The PDK used here is IHP SG13G2 with a modified .lib file: the timing, capacitance and power values were changed, while the .lef, .gds and wire RC files are unchanged. All results below are for the modified .lib, and differ from what the original PDK gives.

==> config.mk <==
export PLATFORM = ihp-sg13g2
export DESIGN_NAME = bsg_wormhole_link_arbiter_in
export DESIGN_NICKNAME = d
export VERILOG_FILES = /design/src/rtl/bsg_wormhole_link_arbiter_in_pkg.sv /design/src/rtl/bsg_wormhole_rr_picker.sv /design/src/rtl/bsg_wormhole_link_arbiter_in.sv
export SDC_FILE = /design/constraint.sdc
export NUM_CORES = 1
export LEC_CHECK = 0
export BUFFER_PORTS_ARGS = -buffer_cell sg13g2_buf_1
export CAP_MARGIN = 20
export CORE_MARGIN = 20
export CORE_UTILIZATION = 35
export DETAILED_ROUTE_END_ITERATION = 6
export LIB_FILES = /design/modified/sg13g2_stdcell_typ_1p20V_25C.lib
export PLACE_DENSITY = 0.78
export SETUP_SLACK_MARGIN = 0.05
export SLEW_MARGIN = 10
export SYNTH_ARGS = -nofsm -noshare
export SYNTH_HDL_FRONTEND = slang
export SYNTH_HIERARCHICAL = 1
export SYNTH_SLANG_ARGS = --single-unit
==> constraint.sdc <==
create_clock -name clk_i -period 1.7 [get_ports clk_i]
set_input_delay 0.34 -clock clk_i [delete_from_list [all_inputs] [get_ports clk_i]]
set_output_delay 0.34 -clock clk_i [all_outputs]
set_load 0.01 [all_outputs]
==> src/rtl/bsg_wormhole_link_arbiter_in_pkg.sv <==
// Shared types and helpers for the wormhole link-input arbiter and its
// round-robin picker.
package bsg_wormhole_link_arbiter_in_pkg;

    typedef enum logic {
        e_idle = 1'b0,
        e_busy = 1'b1
    } arb_state_e;

    // Index width that stays at least one bit wide for degenerate counts.
    function automatic int safe_clog2(input int n);
        return (n <= 1) ? 1 : $clog2(n);
    endfunction

endpackage

==> src/rtl/bsg_wormhole_rr_picker.sv <==
// Combinational round-robin first-one search starting at ptr_i.
// When nothing is valid, grant_o falls back to ptr_i.
module bsg_wormhole_rr_picker
    import bsg_wormhole_link_arbiter_in_pkg::*;
#(
    parameter int els_p      = 4,
    parameter int id_width_p = safe_clog2(els_p)
) (
    input  logic [els_p-1:0]      v_i,
    input  logic [id_width_p-1:0] ptr_i,
    output logic [id_width_p-1:0] grant_o,
    output logic                  found_o
);

    logic [id_width_p-1:0] cand;

    // Walk from the farthest candidate back to ptr_i so the closest valid wins.
    always_comb begin
        grant_o = ptr_i;
        found_o = 1'b0;
        cand    = '0;
        for (int k = els_p - 1; k >= 0; k--) begin
            cand = id_width_p'((int'(ptr_i) + k) % els_p);
            if (v_i[cand]) begin
                grant_o = cand;
                found_o = 1'b1;
            end
        end
    end

endmodule

==> src/rtl/bsg_wormhole_link_arbiter_in.sv <==
// Packet-granular round-robin arbiter sharing one wormhole link among els_p
// flit streams; the grant is locked for the header's len body flits.
//
//   state  | meaning
//   e_idle | header boundary, round-robin selection from rr_ptr_q
//   e_busy | body of a locked packet, lock_q owns the link, cnt_q flits left
module bsg_wormhole_link_arbiter_in
    import bsg_wormhole_link_arbiter_in_pkg::*;
#(
    parameter int els_p        = 4,
    parameter int flit_width_p = 32,
    parameter int cord_width_p = 5,
    parameter int len_width_p  = 4,
    localparam int id_width_lp = safe_clog2(els_p)
) (
    input  logic                          clk_i,
    input  logic                          reset_n_i,
    input  logic [els_p*flit_width_p-1:0] link_data_i,
    input  logic [els_p-1:0]              link_v_i,
    output logic [els_p-1:0]              link_ready_and_o,
    output logic [flit_width_p-1:0]       link_data_o,
    output logic                          link_v_o,
    input  logic                          link_ready_and_i,
    output logic [id_width_lp-1:0]        grant_id_o,
    output logic                          busy_o
);

    arb_state_e             state_q, state_d;
    logic [len_width_p-1:0] cnt_q, cnt_d;
    logic [id_width_lp-1:0] lock_q, lock_d;
    logic [id_width_lp-1:0] rr_ptr_q, rr_ptr_d;

    logic [id_width_lp-1:0]  pick_id, sel_id;
    logic                    pick_found, sel_v, xfer;
    logic [flit_width_p-1:0] sel_flit;
    logic [len_width_p-1:0]  hdr_len;

    bsg_wormhole_rr_picker #(
        .els_p      (els_p),
        .id_width_p (id_width_lp)
    ) picker (
        .v_i     (link_v_i),
        .ptr_i   (rr_ptr_q),
        .grant_o (pick_id),
        .found_o (pick_found)
    );

    assign sel_id = (state_q == e_busy) ? lock_q : pick_id;

    always_comb begin
        sel_flit = '0;
        sel_v    = 1'b0;
        for (int i = 0; i < els_p; i++) begin
            if (sel_id == id_width_lp'(i)) begin
                sel_flit = link_data_i[i*flit_width_p +: flit_width_p];
                sel_v    = link_v_i[i];
            end
        end
    end

    // Handshake outputs are gated by reset so they drop the moment reset asserts.
    always_comb begin
        link_ready_and_o = '0;
        for (int i = 0; i < els_p; i++) begin
            link_ready_and_o[i] = reset_n_i & link_ready_and_i & (sel_id == id_width_lp'(i));
        end
    end

    assign link_v_o    = reset_n_i & ((state_q == e_busy) ? sel_v : pick_found);
    assign link_data_o = sel_flit;
    assign grant_id_o  = reset_n_i ? sel_id : '0;
    assign busy_o      = reset_n_i & (state_q == e_busy);

    assign xfer    = link_v_o & link_ready_and_i;
    assign hdr_len = sel_flit[cord_width_p +: len_width_p];

    always_comb begin
        state_d  = state_q;
        cnt_d    = cnt_q;
        lock_d   = lock_q;
        rr_ptr_d = rr_ptr_q;
        case (state_q)
            e_idle: begin
                if (xfer) begin
                    rr_ptr_d = (sel_id == id_width_lp'(els_p - 1)) ? '0 : sel_id + 1'b1;
                    if (hdr_len != '0) begin
                        cnt_d   = hdr_len;
                        lock_d  = sel_id;
                        state_d = e_busy;
                    end
                end
            end
            e_busy: begin
                if (xfer) begin
                    cnt_d = cnt_q - 1'b1;
                    if (cnt_q == len_width_p'(1)) begin
                        state_d = e_idle;
                    end
                end
            end
            default: state_d = e_idle;
        endcase
    end

    always_ff @(posedge clk_i or negedge reset_n_i) begin
        if (!reset_n_i) begin
            state_q  <= e_idle;
            cnt_q    <= '0;
            lock_q   <= '0;
            rr_ptr_q <= '0;
        end else begin
            state_q  <= state_d;
            cnt_q    <= cnt_d;
            lock_q   <= lock_d;
            rr_ptr_q <= rr_ptr_d;
        end
    end

`ifndef SYNTHESIS
    // A stalled body flit must stay valid until the link takes it.
    locked_valid_held_a : assert property (
        @(posedge clk_i) disable iff (!reset_n_i)
        (state_q == e_busy && link_v_o && !link_ready_and_i) |=> link_v_i[lock_q]
    );
`endif

endmodule

==> ihp-sg13g2_excerpts/config.mk <==
# Some lines of ihp-sg13g2/config.mk
# A value set with ?= is a default, which the design's own settings replace.
export DONT_USE_CELLS += \
sg13g2_lgcp_1 \
sg13g2_sighold \
sg13g2_slgcp_1 \
sg13g2_dfrbp_2
export IO_PLACER_V ?= Metal2
export IO_PLACER_H ?= Metal3
export MIN_ROUTING_LAYER    ?= Metal2
export MAX_ROUTING_LAYER    ?= Metal5
==> ihp-sg13g2_excerpts/tech.lef <==
# Some lines of ihp-sg13g2/lef/sg13g2_tech.lef
LAYER Metal1
  TYPE ROUTING ;
  DIRECTION HORIZONTAL ;
  PITCH 0.42 ;
  WIDTH 0.16 ;
END Metal1
LAYER Metal2
  TYPE ROUTING ;
  DIRECTION VERTICAL ;
  PITCH 0.48 ;
  WIDTH 0.20 ;
END Metal2
LAYER Metal3
  TYPE ROUTING ;
  DIRECTION HORIZONTAL ;
  PITCH 0.42 ;
  WIDTH 0.20 ;
END Metal3
LAYER Metal4
  TYPE ROUTING ;
  DIRECTION VERTICAL ;
  PITCH 0.48 ;
  WIDTH 0.20 ;
END Metal4
LAYER Metal5
  TYPE ROUTING ;
  DIRECTION HORIZONTAL ;
  PITCH 0.42 ;
  WIDTH 0.20 ;
END Metal5
# Some lines of ihp-sg13g2/lef/sg13g2_stdcell.lef
SITE CoreSite
  CLASS CORE ;
  SIZE 0.48 BY 3.78 ;
END CoreSite
==> ihp-sg13g2_excerpts/setRC.tcl <==
# Some lines of ihp-sg13g2/setRC.tcl
# Resistance in kohm and capacitance in pF, per um of wire. Final timing uses extracted values instead.
set_layer_rc -layer Metal2 -resistance 2.53519E-03 -capacitance 1.69121E-04
set_layer_rc -layer Metal3 -resistance 1.54329E-03 -capacitance 1.82832E-04
set_layer_rc -layer Metal4 -resistance 6.31424E-04 -capacitance 1.66454E-04
set_layer_rc -layer Metal5 -resistance 6.84051E-04 -capacitance 8.57431E-05
set_wire_rc -signal -resistance 2.07259E-03 -capacitance 1.73072E-04
set_wire_rc -clock -resistance 2.48603E-03 -capacitance 1.44812E-04
==> ihp-sg13g2_excerpts/modified/cells.lib <==
/* modified .lib (not the original values) */
/* Excerpt of the modified library that the flow read. Cells: for some kinds of gate, the type with
   the most total area after synthesis (run 1). It also covers part of the worst setup path after
   synthesis (run 1). Delay tables are given for some arcs of that path, cut to the rows and columns
   near its slews and loads. Where several tables fit an arc's edges, the slowest sets its delay;
   tables that set no delay on this path are left out. Further tables are examples, with their first
   few index points only. Other cells, attributes and tables are omitted. */
/* /design/modified/sg13g2_stdcell_typ_1p20V_25C.lib (modified) */
library (sg13g2_stdcell_typ_1p20V_25C) {
  delay_model : table_lookup;
  capacitive_load_unit (1,pf);
  leakage_power_unit : "1pW";
  time_unit : "1ns";
  voltage_unit : "1V";
  nom_voltage : 1.2;
  power_lut_template (POWER_7x7ds1) {
    variable_1 : input_transition_time;
    variable_2 : total_output_net_capacitance;
  }
  lu_table_template (TIMING_DELAY_7x7ds1) {
    variable_1 : input_net_transition;
    variable_2 : total_output_net_capacitance;
  }
  power_lut_template (passive_POWER_7x1ds1) {
    variable_1 : input_transition_time;
  }
  cell (sg13g2_a21oi_1) {
    area : 9.072;
    cell_leakage_power : 101.885;
    pin (Y) {
      direction : "output";
      function : "!((A1*A2)+B1)";
      max_capacitance : 0.3;
    }
    pin (A1) {
      direction : "input";
      capacitance : 0.00304406;
      rise_capacitance : 0.00301578;
      fall_capacitance : 0.00307234;
    }
    pin (A2) {
      direction : "input";
      capacitance : 0.00307998;
      rise_capacitance : 0.00312678;
      fall_capacitance : 0.00303319;
    }
    pin (B1) {
      direction : "input";
      capacitance : 0.00290707;
      rise_capacitance : 0.00297829;
      fall_capacitance : 0.00283587;
    }
  }
  cell (sg13g2_a221oi_1) {
    area : 14.5152;
    pin (Y) {
      direction : "output";
      function : "!((A1*A2)+(B1*B2)+C1)";
      max_capacitance : 0.3;
      timing () {
        related_pin : "B1";
        timing_sense : negative_unate;
        timing_type : combinational;
        when : "(A1 * !A2 * B2 * !C1)";
        cell_rise (TIMING_DELAY_7x7ds1) {
          index_1 ("0.0186, 0.0966");
          index_2 ("0.001, 0.0234");
          values ( \
            "0.102116, 0.316968", \
            "0.130652, 0.348767" \
          );
        }
      }
    }
    pin (A1) {
      direction : "input";
      capacitance : 0.00299622;
      rise_capacitance : 0.00297066;
      fall_capacitance : 0.00302177;
    }
    pin (A2) {
      direction : "input";
      capacitance : 0.00303249;
      rise_capacitance : 0.00308127;
      fall_capacitance : 0.00298373;
    }
    pin (B1) {
      direction : "input";
      capacitance : 0.00295378;
      rise_capacitance : 0.00294537;
      fall_capacitance : 0.00296218;
    }
    pin (B2) {
      direction : "input";
      capacitance : 0.0030508;
      rise_capacitance : 0.0031161;
      fall_capacitance : 0.0029855;
    }
    pin (C1) {
      direction : "input";
      capacitance : 0.00288446;
      rise_capacitance : 0.0029627;
      fall_capacitance : 0.00280621;
    }
  }
  cell (sg13g2_and2_1) {
    area : 9.072;
    cell_leakage_power : 165.132;
    pin (X) {
      direction : "output";
      function : "(A*B)";
      max_capacitance : 0.3;
      timing () {
        related_pin : "A";
        timing_sense : positive_unate;
        timing_type : combinational;
        cell_rise (TIMING_DELAY_7x7ds1) {
          index_1 ("0.0186, 0.0966, 0.174");
          index_2 ("0.001, 0.0234");
          values ( \
            "0.0596677, 0.121574", \
            "0.0886385, 0.151421", \
            "0.10765, 0.171176" \
          );
        }
      }
    }
    pin (A) {
      direction : "input";
      capacitance : 0.00277139;
      rise_capacitance : 0.00277336;
      fall_capacitance : 0.00276941;
    }
    pin (B) {
      direction : "input";
      capacitance : 0.00276437;
      rise_capacitance : 0.00282256;
      fall_capacitance : 0.00270619;
    }
  }
  cell (sg13g2_buf_4) {
    area : 14.5152;
    cell_leakage_power : 320.486;
    pin (X) {
      direction : "output";
      function : "A";
      max_capacitance : 1.2;
      timing () {
        related_pin : "A";
        timing_sense : positive_unate;
        timing_type : combinational;
        cell_rise (TIMING_DELAY_7x7ds1) {
          index_1 ("0.0186, 0.0966");
          index_2 ("0.001, 0.0936, 0.156");
          values ( \
            "0.0729886, 0.150866, 0.196209", \
            "0.115939, 0.195035, 0.240141" \
          );
        }
      }
    }
    pin (A) {
      direction : "input";
      capacitance : 0.00455364;
      rise_capacitance : 0.00474682;
      fall_capacitance : 0.00436049;
    }
  }
  cell (sg13g2_dfrbpq_1) {
    area : 48.9888;
    cell_leakage_power : 689.197;
    pin (Q) {
      direction : "output";
      function : "IQ";
      max_capacitance : 0.3;
      timing () {
        related_pin : "CLK";
        timing_sense : non_unate;
        timing_type : rising_edge;
        cell_rise (TIMING_DELAY_7x7ds1) {
          index_1 ("0.0186, 0.0966");
          index_2 ("0.001, 0.0234, 0.039");
          values ( \
            "0.200079, 0.283592, 0.339036", \
            "0.24817, 0.332419, 0.388012" \
          );
        }
      }
    }
    pin (CLK) {
      direction : "input";
      capacitance : 0.00310204;
      rise_capacitance : 0.00332567;
      fall_capacitance : 0.00284114;
      internal_power () {
        rise_power (passive_POWER_7x1ds1) {
          index_1 ("0.0186, 0.0966, 0.174");
          values ( \
            "0.00839557, 0.00810198, 0.00812204" \
          );
        }
      }
    }
    pin (D) {
      direction : "input";
      capacitance : 0.00158997;
      rise_capacitance : 0.00157867;
      fall_capacitance : 0.00160129;
    }
    pin (RESET_B) {
      direction : "input";
      capacitance : 0.00569706;
      rise_capacitance : 0.00570818;
      fall_capacitance : 0.00568779;
    }
    ff (IQ,IQN) {
      clear : "RESET_B'";
      clocked_on : "CLK";
      next_state : "D";
    }
  }
  cell (sg13g2_inv_1) {
    area : 5.4432;
    cell_leakage_power : 42.8422;
    pin (Y) {
      direction : "output";
      function : "!(A)";
      max_capacitance : 0.3;
      timing () {
        related_pin : "A";
        timing_sense : negative_unate;
        timing_type : combinational;
        cell_rise (TIMING_DELAY_7x7ds1) {
          index_1 ("0.0186, 0.0966, 0.174");
          index_2 ("0.001, 0.0234");
          values ( \
            "0.0224155, 0.0925376", \
            "0.0434184, 0.138843", \
            "0.0539106, 0.175523" \
          );
        }
      }
    }
    pin (A) {
      direction : "input";
      capacitance : 0.00301082;
      rise_capacitance : 0.00306516;
      fall_capacitance : 0.0029565;
    }
  }
  cell (sg13g2_mux2_1) {
    area : 18.144;
    pin (X) {
      direction : "output";
      function : "(!S*A0)+(S*A1)";
      max_capacitance : 0.3;
      timing () {
        related_pin : "A0";
        timing_sense : positive_unate;
        timing_type : combinational;
        cell_rise (TIMING_DELAY_7x7ds1) {
          index_1 ("0.0186, 0.0966, 0.174");
          index_2 ("0.001, 0.0234, 0.039");
          values ( \
            "0.0832059, 0.157582, 0.204333", \
            "0.120608, 0.195335, 0.242187", \
            "0.14606, 0.221728, 0.26873" \
          );
        }
      }
    }
    pin (A0) {
      direction : "input";
      capacitance : 0.00272494;
      rise_capacitance : 0.00276655;
      fall_capacitance : 0.00268332;
    }
    pin (A1) {
      direction : "input";
      capacitance : 0.00282692;
      rise_capacitance : 0.00286836;
      fall_capacitance : 0.00278547;
    }
    pin (S) {
      direction : "input";
      capacitance : 0.0049493;
      rise_capacitance : 0.00499466;
      fall_capacitance : 0.00490395;
    }
  }
  cell (sg13g2_mux4_1) {
    area : 38.1024;
    cell_leakage_power : 534.721;
    pin (X) {
      direction : "output";
      function : "(A0*(!S0*!S1))+(A1*(S0*!S1))+(A2*(!S0*S1))+(A3*(S0*S1))";
      max_capacitance : 0.3;
      timing () {
        related_pin : "S0";
        timing_sense : negative_unate;
        timing_type : combinational;
        when : "(A2 * !A3 * S1)";
        cell_fall (TIMING_DELAY_7x7ds1) {
          index_1 ("0.0186, 0.0966, 0.174");
          index_2 ("0.001, 0.0234");
          values ( \
            "0.208473, 0.295084", \
            "0.250838, 0.337297", \
            "0.277863, 0.364228" \
          );
        }
      }
      internal_power () {
        related_pin : "S1";
        rise_power (POWER_7x7ds1) {
          index_1 ("0.0186, 0.0966, 0.174");
          index_2 ("0.001, 0.0234");
          values ( \
            "0.00899813, 0.00936016", \
            "0.00935314, 0.00979165", \
            "0.0096822, 0.0100139" \
          );
        }
      }
    }
    pin (A0) {
      direction : "input";
      capacitance : 0.00272675;
      rise_capacitance : 0.00276936;
      fall_capacitance : 0.00268414;
    }
    pin (A1) {
      direction : "input";
      capacitance : 0.00270455;
      rise_capacitance : 0.00274454;
      fall_capacitance : 0.00266456;
    }
    pin (A2) {
      direction : "input";
      capacitance : 0.00272543;
      rise_capacitance : 0.00276634;
      fall_capacitance : 0.00268451;
    }
    pin (A3) {
      direction : "input";
      capacitance : 0.00278595;
      rise_capacitance : 0.00282572;
      fall_capacitance : 0.00274618;
    }
    pin (S0) {
      direction : "input";
      capacitance : 0.0080838;
      rise_capacitance : 0.00963405;
      fall_capacitance : 0.00653356;
    }
    pin (S1) {
      direction : "input";
      capacitance : 0.00491769;
      rise_capacitance : 0.00497183;
      fall_capacitance : 0.00486354;
    }
  }
  cell (sg13g2_nand2b_1) {
    area : 9.072;
    cell_leakage_power : 90.0326;
    pin (Y) {
      direction : "output";
      function : "!(!A_N*B)";
      max_capacitance : 0.3;
      timing () {
        related_pin : "A_N";
        timing_sense : positive_unate;
        timing_type : combinational;
        cell_fall (TIMING_DELAY_7x7ds1) {
          index_1 ("0.0186, 0.0966");
          index_2 ("0.001, 0.0234");
          values ( \
            "0.0651563, 0.165033", \
            "0.0986524, 0.199146" \
          );
        }
      }
    }
    pin (A_N) {
      direction : "input";
      capacitance : 0.00304936;
      rise_capacitance : 0.00309006;
      fall_capacitance : 0.00300867;
    }
    pin (B) {
      direction : "input";
      capacitance : 0.0041145;
      rise_capacitance : 0.00427545;
      fall_capacitance : 0.00395357;
    }
  }
  cell (sg13g2_nor2_1) {
    area : 7.2576;
    cell_leakage_power : 81.265;
    pin (Y) {
      direction : "output";
      function : "!(A+B)";
      max_capacitance : 0.3;
      internal_power () {
        related_pin : "B";
        rise_power (POWER_7x7ds1) {
          index_1 ("0.0186, 0.0966, 0.174");
          index_2 ("0.001, 0.0234, 0.039");
          values ( \
            "0.00210409, 0.00249764, 0.0025", \
            "0.00202551, 0.00225905, 0.0022925", \
            "0.00217066, 0.00223821, 0.00225615" \
          );
        }
      }
    }
    pin (A) {
      direction : "input";
      capacitance : 0.00352719;
      rise_capacitance : 0.00349413;
      fall_capacitance : 0.00356025;
    }
    pin (B) {
      direction : "input";
      capacitance : 0.00338611;
      rise_capacitance : 0.00347161;
      fall_capacitance : 0.00330059;
    }
  }
  cell (sg13g2_nor2b_1) {
    area : 9.072;
    pin (Y) {
      direction : "output";
      function : "!(A+!B_N)";
      max_capacitance : 0.3;
      timing () {
        related_pin : "B_N";
        timing_sense : positive_unate;
        timing_type : combinational;
        cell_fall (TIMING_DELAY_7x7ds1) {
          index_1 ("0.0186, 0.0966, 0.174");
          index_2 ("0.001, 0.0234");
          values ( \
            "0.055393, 0.106144", \
            "0.0867844, 0.138645", \
            "0.106271, 0.159054" \
          );
        }
      }
    }
    pin (A) {
      direction : "input";
      capacitance : 0.00339124;
      rise_capacitance : 0.00347696;
      fall_capacitance : 0.00330551;
    }
    pin (B_N) {
      direction : "input";
      capacitance : 0.00262848;
      rise_capacitance : 0.00266351;
      fall_capacitance : 0.00259346;
    }
  }
  cell (sg13g2_o21ai_1) {
    area : 9.072;
    cell_leakage_power : 112.71;
    pin (Y) {
      direction : "output";
      function : "!((A1+A2)*B1)";
      max_capacitance : 0.3;
      timing () {
        related_pin : "A1";
        timing_sense : negative_unate;
        timing_type : combinational;
        cell_rise (TIMING_DELAY_7x7ds1) {
          index_1 ("0.0186, 0.0966, 0.174");
          index_2 ("0.001, 0.0234, 0.039");
          values ( \
            "0.051468, 0.172193, 0.254858", \
            "0.0734182, 0.197145, 0.280027", \
            "0.0876907, 0.218499, 0.301685" \
          );
        }
      }
    }
    pin (A1) {
      direction : "input";
      capacitance : 0.00367499;
      rise_capacitance : 0.00377596;
      fall_capacitance : 0.00357402;
    }
    pin (A2) {
      direction : "input";
      capacitance : 0.00364125;
      rise_capacitance : 0.00384502;
      fall_capacitance : 0.00343749;
    }
    pin (B1) {
      direction : "input";
      capacitance : 0.0034985;
      rise_capacitance : 0.00359659;
      fall_capacitance : 0.00340041;
    }
  }
  cell (sg13g2_or3_2) {
    area : 14.5152;
    cell_leakage_power : 180.608;
    pin (X) {
      direction : "output";
      function : "(A+B+C)";
      max_capacitance : 0.6;
      timing () {
        related_pin : "A";
        timing_sense : positive_unate;
        timing_type : combinational;
        cell_rise (TIMING_DELAY_7x7ds1) {
          index_1 ("0.0186, 0.0966, 0.174");
          index_2 ("0.001, 0.0468");
          values ( \
            "0.0670218, 0.133313", \
            "0.106421, 0.173348", \
            "0.134648, 0.203401" \
          );
        }
      }
    }
    pin (A) {
      direction : "input";
      capacitance : 0.00351654;
      rise_capacitance : 0.00352781;
      fall_capacitance : 0.00350525;
    }
    pin (B) {
      direction : "input";
      capacitance : 0.00342929;
      rise_capacitance : 0.00347661;
      fall_capacitance : 0.00338198;
    }
    pin (C) {
      direction : "input";
      capacitance : 0.00325953;
      rise_capacitance : 0.0033932;
      fall_capacitance : 0.00312585;
    }
  }
  cell (sg13g2_xnor2_1) {
    area : 14.5152;
    cell_leakage_power : 183.081;
    pin (Y) {
      direction : "output";
      function : "!(A^B)";
      max_capacitance : 0.3;
      timing () {
        related_pin : "A";
        timing_sense : non_unate;
        timing_type : combinational;
        cell_rise (TIMING_DELAY_7x7ds1) {
          index_1 ("0.0186, 0.0966, 0.174");
          index_2 ("0.001, 0.0234, 0.039");
          values ( \
            "0.0658193, 0.225562, 0.33438", \
            "0.0991447, 0.264485, 0.373744", \
            "0.119847, 0.298104, 0.408306" \
          );
        }
      }
    }
    pin (A) {
      direction : "input";
      capacitance : 0.00612775;
      rise_capacitance : 0.00616393;
      fall_capacitance : 0.00609157;
    }
    pin (B) {
      direction : "input";
      capacitance : 0.00554626;
      rise_capacitance : 0.00556947;
      fall_capacitance : 0.00552304;
    }
  }
}
Results with the modified .lib:
**Yosys cells after proc, flatten, opt, wreduce, memory -nomap -nowiden**

Index checks and enable logic that the tools add are counted.

- Reductions and logical operators: 5
- Magnitude comparators: 4
- $add $sub $neg: 5
- Equality and inequality tests: 7
- Bitwise logic cells: 9
- Mux-type cells: 37

Operator list:

| kind | count |
|---|---|
| 32-bit 2-to-1 mux | 4 |
| 1-bit 2-to-1 mux | 17 |
| 2-bit 2-to-1 mux | 7 |
| 2-bit by 3-bit less-than comparator with 1-bit output (second input constant) | 4 |
| 4-bit 2-to-1 mux | 3 |
| 1-bit bitwise AND | 8 |
| 1-bit binary-select mux with 2-bit select | 4 |
| 4-bit one-hot mux with 2 select lines | 1 |
| 3-bit AND reduction | 2 |
| 2-bit by 1-bit adder with 2-bit output (second input constant) | 2 |
| 2-bit adder (second input constant) | 2 |
| 2-bit equality test (second input constant) | 2 |
| 4-bit by 1-bit equality test with 1-bit output (second input constant) | 1 |
| 2-bit != test (second input constant) | 2 |
| 4-bit nonzero test | 1 |
| 4-bit by 1-bit subtractor with 4-bit output (second input constant) | 1 |
| 2-bit by 1-bit equality test with 1-bit output (second input constant) | 1 |
| 2-bit logical NOT | 1 |
| 2-bit by 1-bit != test with 1-bit output (second input constant) | 1 |
| 1-bit one-hot mux with 2 select lines | 1 |
| 2-bit AND reduction | 1 |
| 1-bit NOT | 1 |

- Register bits: 9
- Logic and storage cells: 71
- Output and inout port bits: 40

**Longest topological paths before layout**

Gate-level depths: netlist (run 1).

- Depth in word-level cells: 18
- Gate-level depth with buffers: 8
- Mapped depth without buffers: 7

**Hierarchy**

Netlist (run 1), hierarchy kept.

Modules (own cells, without submodules):

| module | cells each | instances | seq. area each (µm²) | area each (µm²) |
|---|---|---|---|---|
| bsg_wormhole_link_arbiter_in | 120 | 1 | 440.9 | 2527.3 |
| bsg_wormhole_rr_picker | 17 | 1 | 0.0 | 159.7 |

**Worst setup path after synthesis (run 1)**

OpenSTA, ideal clock, no wires.

- Path kind: input to output
- Start point: input port link_v_i[2]
- End point: output port link_data_o[11]
- Arrival time: 1414 ps
- Stages on the path: 7
- Required time: 1360 ps
- Path slack: -54 ps
- Buffers on the path: 2
- Path through: nor2b_1 nand2b_1 a221oi_1 mux2_1 buf_4 buf_4 mux4_1

- Cells in the longest elaborated chain, start to end: 12
- Elaborated cells between the ends (all ways): 21
- Those cells by class: 3 x eq/ne; 17 x mux; 1 x reduce/logical

RTL lines:

| item | line | source |
|---|---|---|
| from (decl) | bsg_wormhole_link_arbiter_in.sv:19 | `input logic [els_p-1:0] link_v_i,` |
| 1-bit binary-select mux with 2-bit select | bsg_wormhole_rr_picker.sv:24 | `if (v_i[cand]) begin` |
| 1-bit 2-to-1 mux (not written as such) | bsg_wormhole_rr_picker.sv:24 |  |
| 2-bit 2-to-1 mux (3 in a row) | bsg_wormhole_rr_picker.sv:24 |  |
| 2-bit 2-to-1 mux (*) | bsg_wormhole_rr_picker.sv:24 |  |
| net pick_id[0] | bsg_wormhole_link_arbiter_in.sv:33 | `logic [id_width_lp-1:0] pick_id, sel_id;` |
| 2-bit 2-to-1 mux (*) | bsg_wormhole_link_arbiter_in.sv:48 | `assign sel_id = (state_q == e_busy) ? lock_q : pick_id;` |
| 2-bit logical NOT | bsg_wormhole_link_arbiter_in.sv:54 | `if (sel_id == id_width_lp'(i)) begin` |
| 32-bit 2-to-1 mux (3 in a row) | bsg_wormhole_link_arbiter_in.sv:54 |  |
| 32-bit 2-to-1 mux (*) | bsg_wormhole_link_arbiter_in.sv:54 |  |
| to (decl) | bsg_wormhole_link_arbiter_in.sv:21 | `output logic [flit_width_p-1:0] link_data_o,` |

The timed path passes the listed nets; every way through them passes the cells marked *. The select of a mux whose other input is x is not followed.

**Final worst setup path (run 1)**

- Start point: input port link_v_i[0]
- End point: output port link_data_o[6]

Same word-level chain as after synthesis.

**The excerpt's cells in the synthesized netlist (run 1)**

Instances and area:

| cell type | count | area of all instances (µm²) |
|---|---|---|
| mux4_1 | 34 | 1295.5 |
| dfrbpq_1 | 9 | 440.9 |
| mux2_1 | 6 | 108.9 |
| nor2_1 | 11 | 79.8 |
| nand2b_1 | 7 | 63.5 |
| buf_4 | 4 | 58.1 |
| a21oi_1 | 6 | 54.4 |
| o21ai_1 | 5 | 45.4 |
| a221oi_1 | 3 | 43.5 |
| inv_1 | 6 | 32.7 |
| and2_1 | 2 | 18.1 |
| nor2b_1 | 2 | 18.1 |
| or3_2 | 1 | 14.5 |
| xnor2_1 | 1 | 14.5 |
| other types (15) | 40 | 399.1 |
| all cells | 137 | 2687.0 |

**Cell delays on the worst setup path before layout (run 1)**

OpenSTA, ideal clock, no wires.

- Path kind: input to output
- Arrival at the input port: 0.3400 ns

Arcs:

| cell type | pins | edges | input slew (ns) | load capacitance (pF) | cell delay (ns) |
|---|---|---|---|---|---|
| nor2b_1 | B_N->Y | fall->fall | 0.0000 | 0.0064 | 0.0602 |
| nand2b_1 | A_N->Y | fall->fall | 0.0369 | 0.0030 | 0.0818 |
| a221oi_1 | B1->Y | fall->rise | 0.0350 | 0.0054 | 0.1507 |
| mux2_1 | A0->X | rise->rise | 0.1492 | 0.0048 | 0.1505 |
| buf_4 | A->X | rise->rise | 0.0446 | 0.0710 | 0.1465 |
| buf_4 | A->X | rise->rise | 0.0885 | 0.0963 | 0.1924 |
| mux4_1 | S0->X | rise->fall | 0.1134 | 0.0100 | 0.2914 |

- Arrival time: 1.4136 ns
- Required time: 1.3600 ns
- Path slack: -0.0536 ns

Results with the modified .lib:
==> results of run 1 <==
## cells by family after synthesis
group,count (synthesis),share of synthesized area
AND/OR/NAND/NOR,54,0.1837
XOR/XNOR,1,0.005402
AO/OA/AOI/OAI,18,0.07018
flip-flops,9,0.1641
buffers and inverters,15,0.05402
multiplexers,40,0.5226
## registers in the layout (all words and copies together) (netlist names)
register  flops
state_q       1
lock_q        2
cnt_q         4
rr_ptr_q      2
## per-stage QoR
step	setup slack [ps]	utilization	hold WS, ps	instance area, sq um	instances
5_1_grt	-252.4	0.6671	392.4	4846	356
6_report	-156.7	0.6671	360.2	4846	356
3_5_place_dp	-242.2	0.5967	353.9	4335	338
2_1_floorplan	58.09	-	330.5	2716	137
3_3_place_gp	-196.3	0.5967	344.9	4335	338
4_1_cts	-161.9	0.6631	368.8	4817	354
## final cells by class
type                       count  area share
sequential                     9     0.09173
multi-input combinational    113      0.4384
clock buffer                   4     0.01086
timing repair buffer         224      0.4496
inverter                       6    0.009360
## tightest hold or removal path, delay by kind of cell (launching register included)
| kind | cells | cell delay, ps |
|---|---|---|
| buf+inv | 1 | 40 |
| flops | 1 | 230 |
| compound gates | 1 | 40 |
## report_power, final
group	internal, W	total [W]	switching (W)
Sequential	0.000310	0.000381	0.0000714
Combinational	0.00186	0.00302	0.00116
Clock	0.0000508	0.000102	0.0000506
Total	0.00222	0.00350	0.00128
## cell usage in the layout, fill, tap and decap left out, drive strengths merged, types with 5 or more instances in the layout
cell type	count
o21ai	5
mux4	34
nor3	5
nor2	12
a21oi	6
nand2	8
mux2	6
nand2b	7
dfrbpq	9
buf	228
inv	6
nand3	6
## worst min-delay path by stage
stage	start	to	slack, ps
6_report	cnt_q[2]	cnt_q[2]	360
2_1_floorplan	cnt_q[2]	cnt_q[2]	330
5_1_grt	cnt_q[2]	cnt_q[2]	390
3_3_place_gp	cnt_q[2]	cnt_q[2]	340
4_1_cts	cnt_q[2]	cnt_q[2]	370
3_5_place_dp	cnt_q[2]	cnt_q[2]	350
## routing by layer
layer,share of wire,GRT usage,wire [um]
Metal5,0,0,0
Metal2,0.58,0.2561,6558
Metal3,0.40,0.1335,4558
Metal4,0.017,0,190
## repair_timing
item / 4_1_cts / 5_1_grt
setup buffers: 12 / 4
pin swaps: 8 / 1
endpoints found under the setup margin: 43 / 45
resized for setup: 70 / 3
==> impl_metrics.yaml, run 1 <==
cells_and_area:
  multi_input_area_sq_um: 2125
  area_growth_pct: 80.35
  num-nets-final: 492
  drive_gt1_frac: 0.2191
  diodes: 0
  num-fill-cells: 378
  regArea_sq_um: 444.5
floorplan:
  die_h_um: 127.6
  tapCellCount: 0
  core_area_sq_um: 7265
  ioPinCount: 175
  start_util: 0.3699
  die_area_sq_um: 16290
  row_count: 22
  die_x_um: 127.6
sta:
  worst_slew_pin_slew_ps: 268.3
  min_period_ps: 1857
  final.setup.tns_ps: -4232
  drv_fanout: 0
  report.final.setup_viol: 43
  max_freq_mhz: 538.6
  slew_headroom: 0.8930
  finalHoldViolations: 0
  rsz0062_at_grt: "true"
  skew_ps: 1.215
  post-route-period-util: 1.092
  worst_slack_ps: -156.7
  slew_violations: 0
route:
  first_iter_violations: 91
  drt_wl_total_um: 11310
  vias_per_cell: 5.539
  wire_per_inst_um: 31.76
  antenna_left: 0
  vias: 1972
  first_pass_iters: 4
  drc: 0
critical_path:
  reg2reg_to: "cnt_q[3]"
  worstPathRequired_ps: 1360
  reg2reg_slack_ps: -50
  rr_worst_depth: 12
  crit_arrival_ps: 1520
  worstPathCellList: "buf_2 -> nor2_2 -> nand2_1 -> a221oi_1 -> mux2_1 -> buf_8 -> buf_16 -> mux4_1 -> buf_2"
  crit_path_start: "link_v_i[0]"
  crit_family: "multiplexers"
  r2r_start: "rr_ptr_q[0]"
  cp_slowest_cell: "mux4_1"
  crit_top_cell: "buf_2"
  critPathCaptureType: "output pin"
  cp.depth: 9
  endpoint: "link_data_o[6]"
  crit_fanout: 7
  critPathBufInv: 4
  crit_type: "input pin to output pin"
  cpPeakStageDelay_ps: 250
  cp-start-kind: "input pin"
synthesis:
  ys_ff_latch: 9
  synth_top_area_cell: "mux4_1"
  ys_types: 29
  netlist.area_leader.share: 0.4821
  avgSynthCellArea_sq_um: 19.61
  synth_nets: 272
  synth_area_sq_um: 2687
  synth_common_cells: "mux4_1, nor2_1, dfrbpq_1"
  synth_area_leaders: "mux4_1, dfrbpq_1, mux2_1, nor2_1, nand2b_1"
  yosysMostFrequentCell: "mux4_1"
  synth_cells: 137
  synth_seq_area_share: 0.1641
  synth_ff_type: "dfrbpq_1"
  yosysWarnings: 4
power_and_ir_drop:
  p_leak_nw: 221.2
  vdd_drop_max_mv: 7.477
  powerDensity_nw_per_um2: 722.9
  p_total_w: 0.003503
run_status:
  outcome: "complete, but fails checks"
  violations: "negative setup slack"
clock_network:
  clk-insertion-delay-late_ps: 170
  clk_pin_slew_ps: 40
  cts_buffers: 3
  clk_path_buf_depth: 2
  hold_buffers: 0
  cts-htree-levels: 1
  cts_tree: "built"
  clock-sinks: 9
  clockRootBuffer: "buf_4"
placed_design:
  dp_hpwl_um: 10040
  portBuffers: 174
  routabilityCongestion: 0.6567
hold_path:
  min_path_cells: 2
  min_path_type: "flip-flop to flip-flop"
grt:
  grt_usage: 0.09352
  grt_pass1_wl_um: 16260
  antenna_found_initial: 0
  overflow: 0
  grt_max_degree: 9
  grt_pass1_vias: 2107
job:
  cap_violations: 0
No activity file was read; power rests on OpenSTA's default activity.
==> run 2, diff against run 1 <==
CTS_CLUSTER_SIZE = 6   (was not set)
PLACE_DENSITY = not set   (was 0.78)
PLACE_DENSITY_LB_ADDON = 0.08   (was not set)
Results with the modified .lib:
==> run 2 against run 1 <==
Compared with the run above:
- the run still ends with negative setup slack unresolved
- sequential power is essentially flat
- utilization shrank 3.1 points
- register-to-register slack lost 150 ps
- total power shrank 7.3%
- combinational power shrank 8.6%
- critical path type is now flip-flop to output pin
- clock-buffer cell count is the same
- setup slack lost 64 ps
- highest routed layer unchanged
==> impl_metrics.yaml, run 2 (synthesis results as in run 1) <==
run_status:
  outcome: "complete, but fails checks"
  violations: "negative setup slack"
sta:
  slew_violations: 0
  post-route-period-util: 1.130
  rsz0062_at_grt: "true"
  skew_ps: 2.548
  drv_fanout: 0
  worst_slew_pin_slew_ps: 240.9
  worst_slack_ps: -221.2
  report.final.setup_viol: 44
  max_freq_mhz: 520.5
  final.setup.tns_ps: -6988
  slew_headroom: 0.9039
  finalHoldViolations: 0
  min_period_ps: 1921
floorplan:
  die_x_um: 127.6
  ioPinCount: 175
  core_area_sq_um: 7265
  die_area_sq_um: 16290
  die_h_um: 127.6
  tapCellCount: 0
  row_count: 22
  start_util: 0.3699
grt:
  grt_usage: 0.08736
  grt_pass1_wl_um: 15310
  antenna_found_initial: 0
  grt_pass1_vias: 2079
  overflow: 0
  grt_max_degree: 9
cells_and_area:
  fin_cells: 358
  final_common_cell: "buf_1"
  top_regs: "cnt_q x4, lock_q x2, rr_ptr_q x2"
  drive_gt1_frac: 0.2011
  largest_reg_flops: 4
  diodes: 0
  num-nets-final: 494
  stdcell_area_sq_um: 4618
  multi_input_area_sq_um: 2128
  largest_register: "cnt_q"
  area_growth_pct: 71.84
  num-fill-cells: 403
  regArea_sq_um: 442.7
  layout_common_cells: "buf_1, buf_2, mux4_1"
power_and_ir_drop:
  p_sw_w: 0.001205
  clkPwrFrac: 0.034
  pwr-share-comb: 0.849
  p_total_w: 0.003247
  powerDensity_nw_per_um2: 703.2
  vdd_drop_max_mv: 7.080
  p_int_w: 0.002042
  swShare: 0.3712
  p_leak_nw: 230.6
  p_seq_frac: 0.117
critical_path:
  crit_arrival_ps: 1580
  critPathCaptureType: "output pin"
  crit_type: "flip-flop to output pin"
  crit_fanout: 4
  cp-start-kind: "flip-flop"
  worstPathRequired_ps: 1360
placed_design:
  portBuffers: 174
  dp_hpwl_um: 9807
  dp_cells: 340
  placement.setup.worst_slack_ps: -291.7
  routabilityCongestion: 0.6586
  placed_cell_area_sq_um: 4249
route:
  drc: 0
  vias_per_cell: 5.344
  vias: 1913
  first_iter_violations: 68
  drt_wl_total_um: 10810
  wire_per_inst_um: 30.20
  antenna_left: 0
  metal4_length_um: 105
  first_pass_iters: 4
  dr_wl_metal3_um: 4725
  metal2_length_um: 5980
clock_network:
  cts-htree-levels: 1
  clk-insertion-delay-late_ps: 180
  cts_buffers: 3
  hold_buffers: 0
  clock-sinks: 9
  clk_path_buf_depth: 2
  cts_tree: "built"
  clockRootBuffer: "buf_4"
  clk_pin_slew_ps: 40
hold_path:
  min_path_type: "flip-flop to flip-flop"
job:
  cap_violations: 0
[run 2: changes by cell type in the layout (fill, tap and decap cells not counted), sizes merged]
cell / previous run / this run
buf: 228 / 230
[run 2: metal layers]
| metal | share of wire | up-vias | GRT usage |
|---|---|---|---|
| Metal1 | - | 1054 | - |
| Metal4 | 0.0097 | 0 | 0 |
| Metal3 | 0.44 | 20 | 0.1379 |
| Metal5 | 0 | - | 0 |
| Metal2 | 0.55 | 839 | 0.2218 |
[run 2: power groups by stage]
| stage | Sequential, W | Clock (W) | Combinational [W] |
|---|---|---|---|
| after global routing | 0.000389 | 0.000122 | 0.00290 |
| after global placement | 0.000382 | 0 | 0.00249 |
| after detailed placement | 0.000379 | 0 | 0.00250 |
| after floorplan | 0.000362 | 0 | 0.00188 |
| final | 0.000381 | 0.000109 | 0.00276 |
| after CTS | 0.000379 | 0.000111 | 0.00267 |
[run 2: final cells by class]
class / count / area share
multi-input combinational: 113 / 0.4609
timing repair buffer: 226 / 0.4244
clock buffer: 4 / 0.01139
sequential: 9 / 0.09587
inverter: 6 / 0.007466
[run 2: stage by stage]
step / hold slack (ps) / util
2_1_floorplan: 330.5 / -
3_3_place_gp: 351.5 / 0.5849
3_5_place_dp: 354.3 / 0.5849
4_1_cts: 369.5 / 0.6206
5_1_grt: 398.8 / 0.6356
6_report: 363.4 / 0.6356
[run 2: final timing paths]
check | start | endpoint | slack (ps) | cells past startpoint
worst max-delay path | rr_ptr_q[0] | link_ready_and_o[1] | -220 | 11
worst min-delay path | cnt_q[2] | cnt_q[2] | 360 | 2
worst max register to register | rr_ptr_q[0] | lock_q[1] | -200 | 11
worst min register to register | cnt_q[2] | cnt_q[2] | 360 | 2
max in group asynchronous | reset_n_i | lock_q[0] | 960 | 2
min in group asynchronous | reset_n_i | rr_ptr_q[0] | 500 | 1
[run 2: critical path, cell delays in order (launching register included)]
cell	delay, ps
dfrbpq_2	280
nor2b_2	50
nand2b_1	100
a221oi_1	190
buf_1	120
buf_1	70
buf_1	80
buf_1	80
nor2b_1	90
a21oi_1	100
nor3_1	130
buf_1	120
[run 2: timing repair]
| item | 4_1_cts | 5_1_grt |
|---|---|---|
| hold endpoints to repair | 0 | 0 |
| resized for setup | 49 | 14 |
| setup endpoints to repair | 41 | 45 |
| setup buffers | 9 | 6 |
| pin swaps | 3 | 1 |
==> run 3, diff against run 2 <==
ABC_AREA = 1   (was not set)
ABC_CLOCK_PERIOD_IN_PS = 1700   (was not set)
CORE_UTILIZATION = 36   (was 35)
Results with the modified .lib:
==> run 3 against run 2 <==
Compared with the run above:
- the flow still finishes with violations (negative setup slack)
- die area up 1.4%
- critical path type unchanged
- fmax down 14%
- synthesized cell count up 96%
- sequential share of layout area down 1.5 points
- sequential cell count unchanged
==> impl_metrics.yaml, run 3 <==
sta:
  rsz0062_at_grt: "true"
  max_freq_mhz: 448.2
  worst_slew_pin_slew_ps: 299.7
  slew_violations: 0
  drv_fanout: 0
  min_period_ps: 2231
  hold_slack_ps: 370.3
  post-route-period-util: 1.312
  skew_ps: 0.9097
  slew_headroom: 0.8805
  report.final.setup_viol: 46
  finalHoldViolations: 0
  worst_slack_ps: -531.2
synthesis:
  synth_area_leaders: "a22oi_1, dfrbpq_1, nand2_1, o21ai_1, nor2_1"
  synth_common_cells: "a22oi_1, nand2_1, nor2_1, o21ai_1, inv_1"
  ys_ff_latch: 9
  synth_nets: 403
  netlist.area_leader.share: 0.2155
  synth_seq_area_share: 0.1564
  synth_top_area_cell: "a22oi_1"
  ys_types: 28
  synth_cells: 268
  yosysMostFrequentCell: "a22oi_1"
  synth_area_sq_um: 2821
  synth_ff_type: "dfrbpq_1"
  avgSynthCellArea_sq_um: 10.53
  yosysWarnings: 4
run_status:
  outcome: "complete, but fails checks"
  violations: "negative setup slack"
cells_and_area:
  drive_gt1_frac: 0.3075
  num-nets-final: 653
  largest_reg_flops: 4
  final_common_cell: "buf_1"
  layout_common_cells: "buf_1, a22oi_1, buf_2"
  area_growth_pct: 93.70
  largest_register: "cnt_q"
  num-fill-cells: 361
  diodes: 0
  top_regs: "cnt_q x4, lock_q x2, rr_ptr_q x2"
route:
  drt_wl_total_um: 12950
  first_iter_violations: 177
  vias: 2846
  antenna_left: 0
  metal4_length_um: 709
  dr_wl_metal3_um: 5579
  wire_per_inst_um: 25.04
  metal2_length_um: 6659
  first_pass_iters: 4
  drc: 0
  vias_per_cell: 5.505
floorplan:
  die_x_um: 128.5
  ioPinCount: 175
  row_count: 22
  tapCellCount: 0
  die_h_um: 128.5
  core_area_sq_um: 7345
  die_area_sq_um: 16520
  start_util: 0.3841
critical_path:
  cp-start-kind: "flip-flop"
  reg2reg_slack_ps: -410
  crit_type: "flip-flop to output pin"
  crit_family: "simple AND/OR/NAND/NOR gates"
  cpPeakStageDelay_ps: 260
  critPathBufInv: 6
  critPathCaptureType: "output pin"
  crit_path_start: "rr_ptr_q[0]"
  r2r_start: "rr_ptr_q[0]"
  rr_worst_depth: 20
  endpoint: "link_data_o[12]"
  crit_fanout: 8
  cp_slowest_cell: "dfrbpq_2"
  crit_arrival_ps: 1890
  worstPathCellList: "buf_8 -> inv_8 -> nor2_2 -> nor3_2 -> nor2_2 -> nand2b_2 -> nor2_2 -> nor2b_2 -> nor2_2 -> nor2_2 -> nor2_2 -> nand2_2 -> buf_8 -> inv_16 -> buf_8 -> a22oi_1 -> nand2_1 -> buf_2"
  cp.depth: 18
  reg2reg_to: "cnt_q[1]"
  worstPathRequired_ps: 1360
  crit_top_cell: "nor2_2"
grt:
  grt_max_degree: 9
  grt_usage: 0.09903
  grt_pass1_wl_um: 18040
  grt_pass1_vias: 2669
  overflow: 0
  antenna_found_initial: 0
clock_network:
  cts_buffers: 3
  clk_pin_slew_ps: 40
  clock-sinks: 9
  clk_path_buf_depth: 2
  cts-htree-levels: 1
  cts_tree: "built"
  hold_buffers: 0
  clockRootBuffer: "buf_4"
  clk-insertion-delay-late_ps: 170
placed_design:
  dp_hpwl_um: 10440
  portBuffers: 174
  routabilityCongestion: 0.6832
hold_path:
  min_path_type: "flip-flop to flip-flop"
job:
  cap_violations: 0
==> run 3: routing by layer <==
| layer | track usage | up-vias | share of wire |
|---|---|---|---|
| Metal1 | - | 1452 | - |
| Metal2 | 0.2567 | 1256 | 0.51 |
| Metal3 | 0.1506 | 138 | 0.43 |
| Metal4 | 0.001733 | 0 | 0.055 |
| Metal5 | 0 | - | 0 |
==> run 3: how the worst min path moves through the flow <==
stage,startpoint,to,slack [ps],depth (start not counted)
5_1_grt,lock_q[1],lock_q[1],400,2
3_3_place_gp,lock_q[1],lock_q[1],350,2
4_1_cts,lock_q[1],lock_q[1],370,2
6_report,lock_q[1],lock_q[1],370,2
2_1_floorplan,lock_q[1],lock_q[1],330,2
3_5_place_dp,lock_q[1],lock_q[1],350,2
==> run 3: metrics by stage <==
| stage | cells | setup TNS, ps | area [sq um] | worst slack (ps) | util |
|---|---|---|---|---|---|
| after global placement | 490 | -14550 | 4547 | -363.5 | 0.6191 |
| after floorplan | 268 | -3195 | 2927 | -115.3 | - |
| after CTS | 510 | -18610 | 5059 | -452.0 | 0.6887 |
| after global routing | 517 | -27790 | 5465 | -671.7 | 0.7441 |
| after detailed placement | 490 | -17070 | 4547 | -452.4 | 0.6191 |
| final | 517 | -20960 | 5465 | -531.2 | 0.7441 |
==> run 3: cells by family after synthesis <==
logic type | count (synthesis) | share of synthesized area
XOR/XNOR | 3 | 0.01545
AO/OA/AOI/OAI | 87 | 0.3152
AND/OR/NAND/NOR | 127 | 0.3849
flip-flops | 9 | 0.1564
buffers and inverters | 42 | 0.1281
==> run 3: area by class of cell <==
class	instances	area (sq um)	area share
Sequential cell	9	444.5	0.08134
Clock buffer	4	52.62	0.009628
Multi-Input combinational cell	217	2226	0.4074
Inverter	27	221.4	0.04050
Timing Repair Buffer	260	2520	0.4612
==> run 3: timing repair <==
action / CTS / global route
setup buffers: 19 / 10
pin swaps: 18 / 48
setup endpoints to repair: 46 / 47
gates resized for setup: 75 / 52
==> run 3: worst reg2reg max path, stage by stage (launching register included) <==
cell      delay (ps)
dfrbpq_2         260
buf_8            100
inv_8             40
nor2_2           100
nor3_2            60
nor2_2            80
nand2b_2          90
nor2_2            70
nor2b_2           40
nor2_2            60
nor2_2            50
nor2_2           140
buf_2            150
buf_8             90
nor3_2            30
nor2_1            90
nand2_2           90
nor2_2            80
nand2_2           90
o21ai_1          180
o21ai_1           70
Power of run 3 is not shown: default switching activity piles up to over one toggle a cycle in this logic, so the estimate is an artifact.
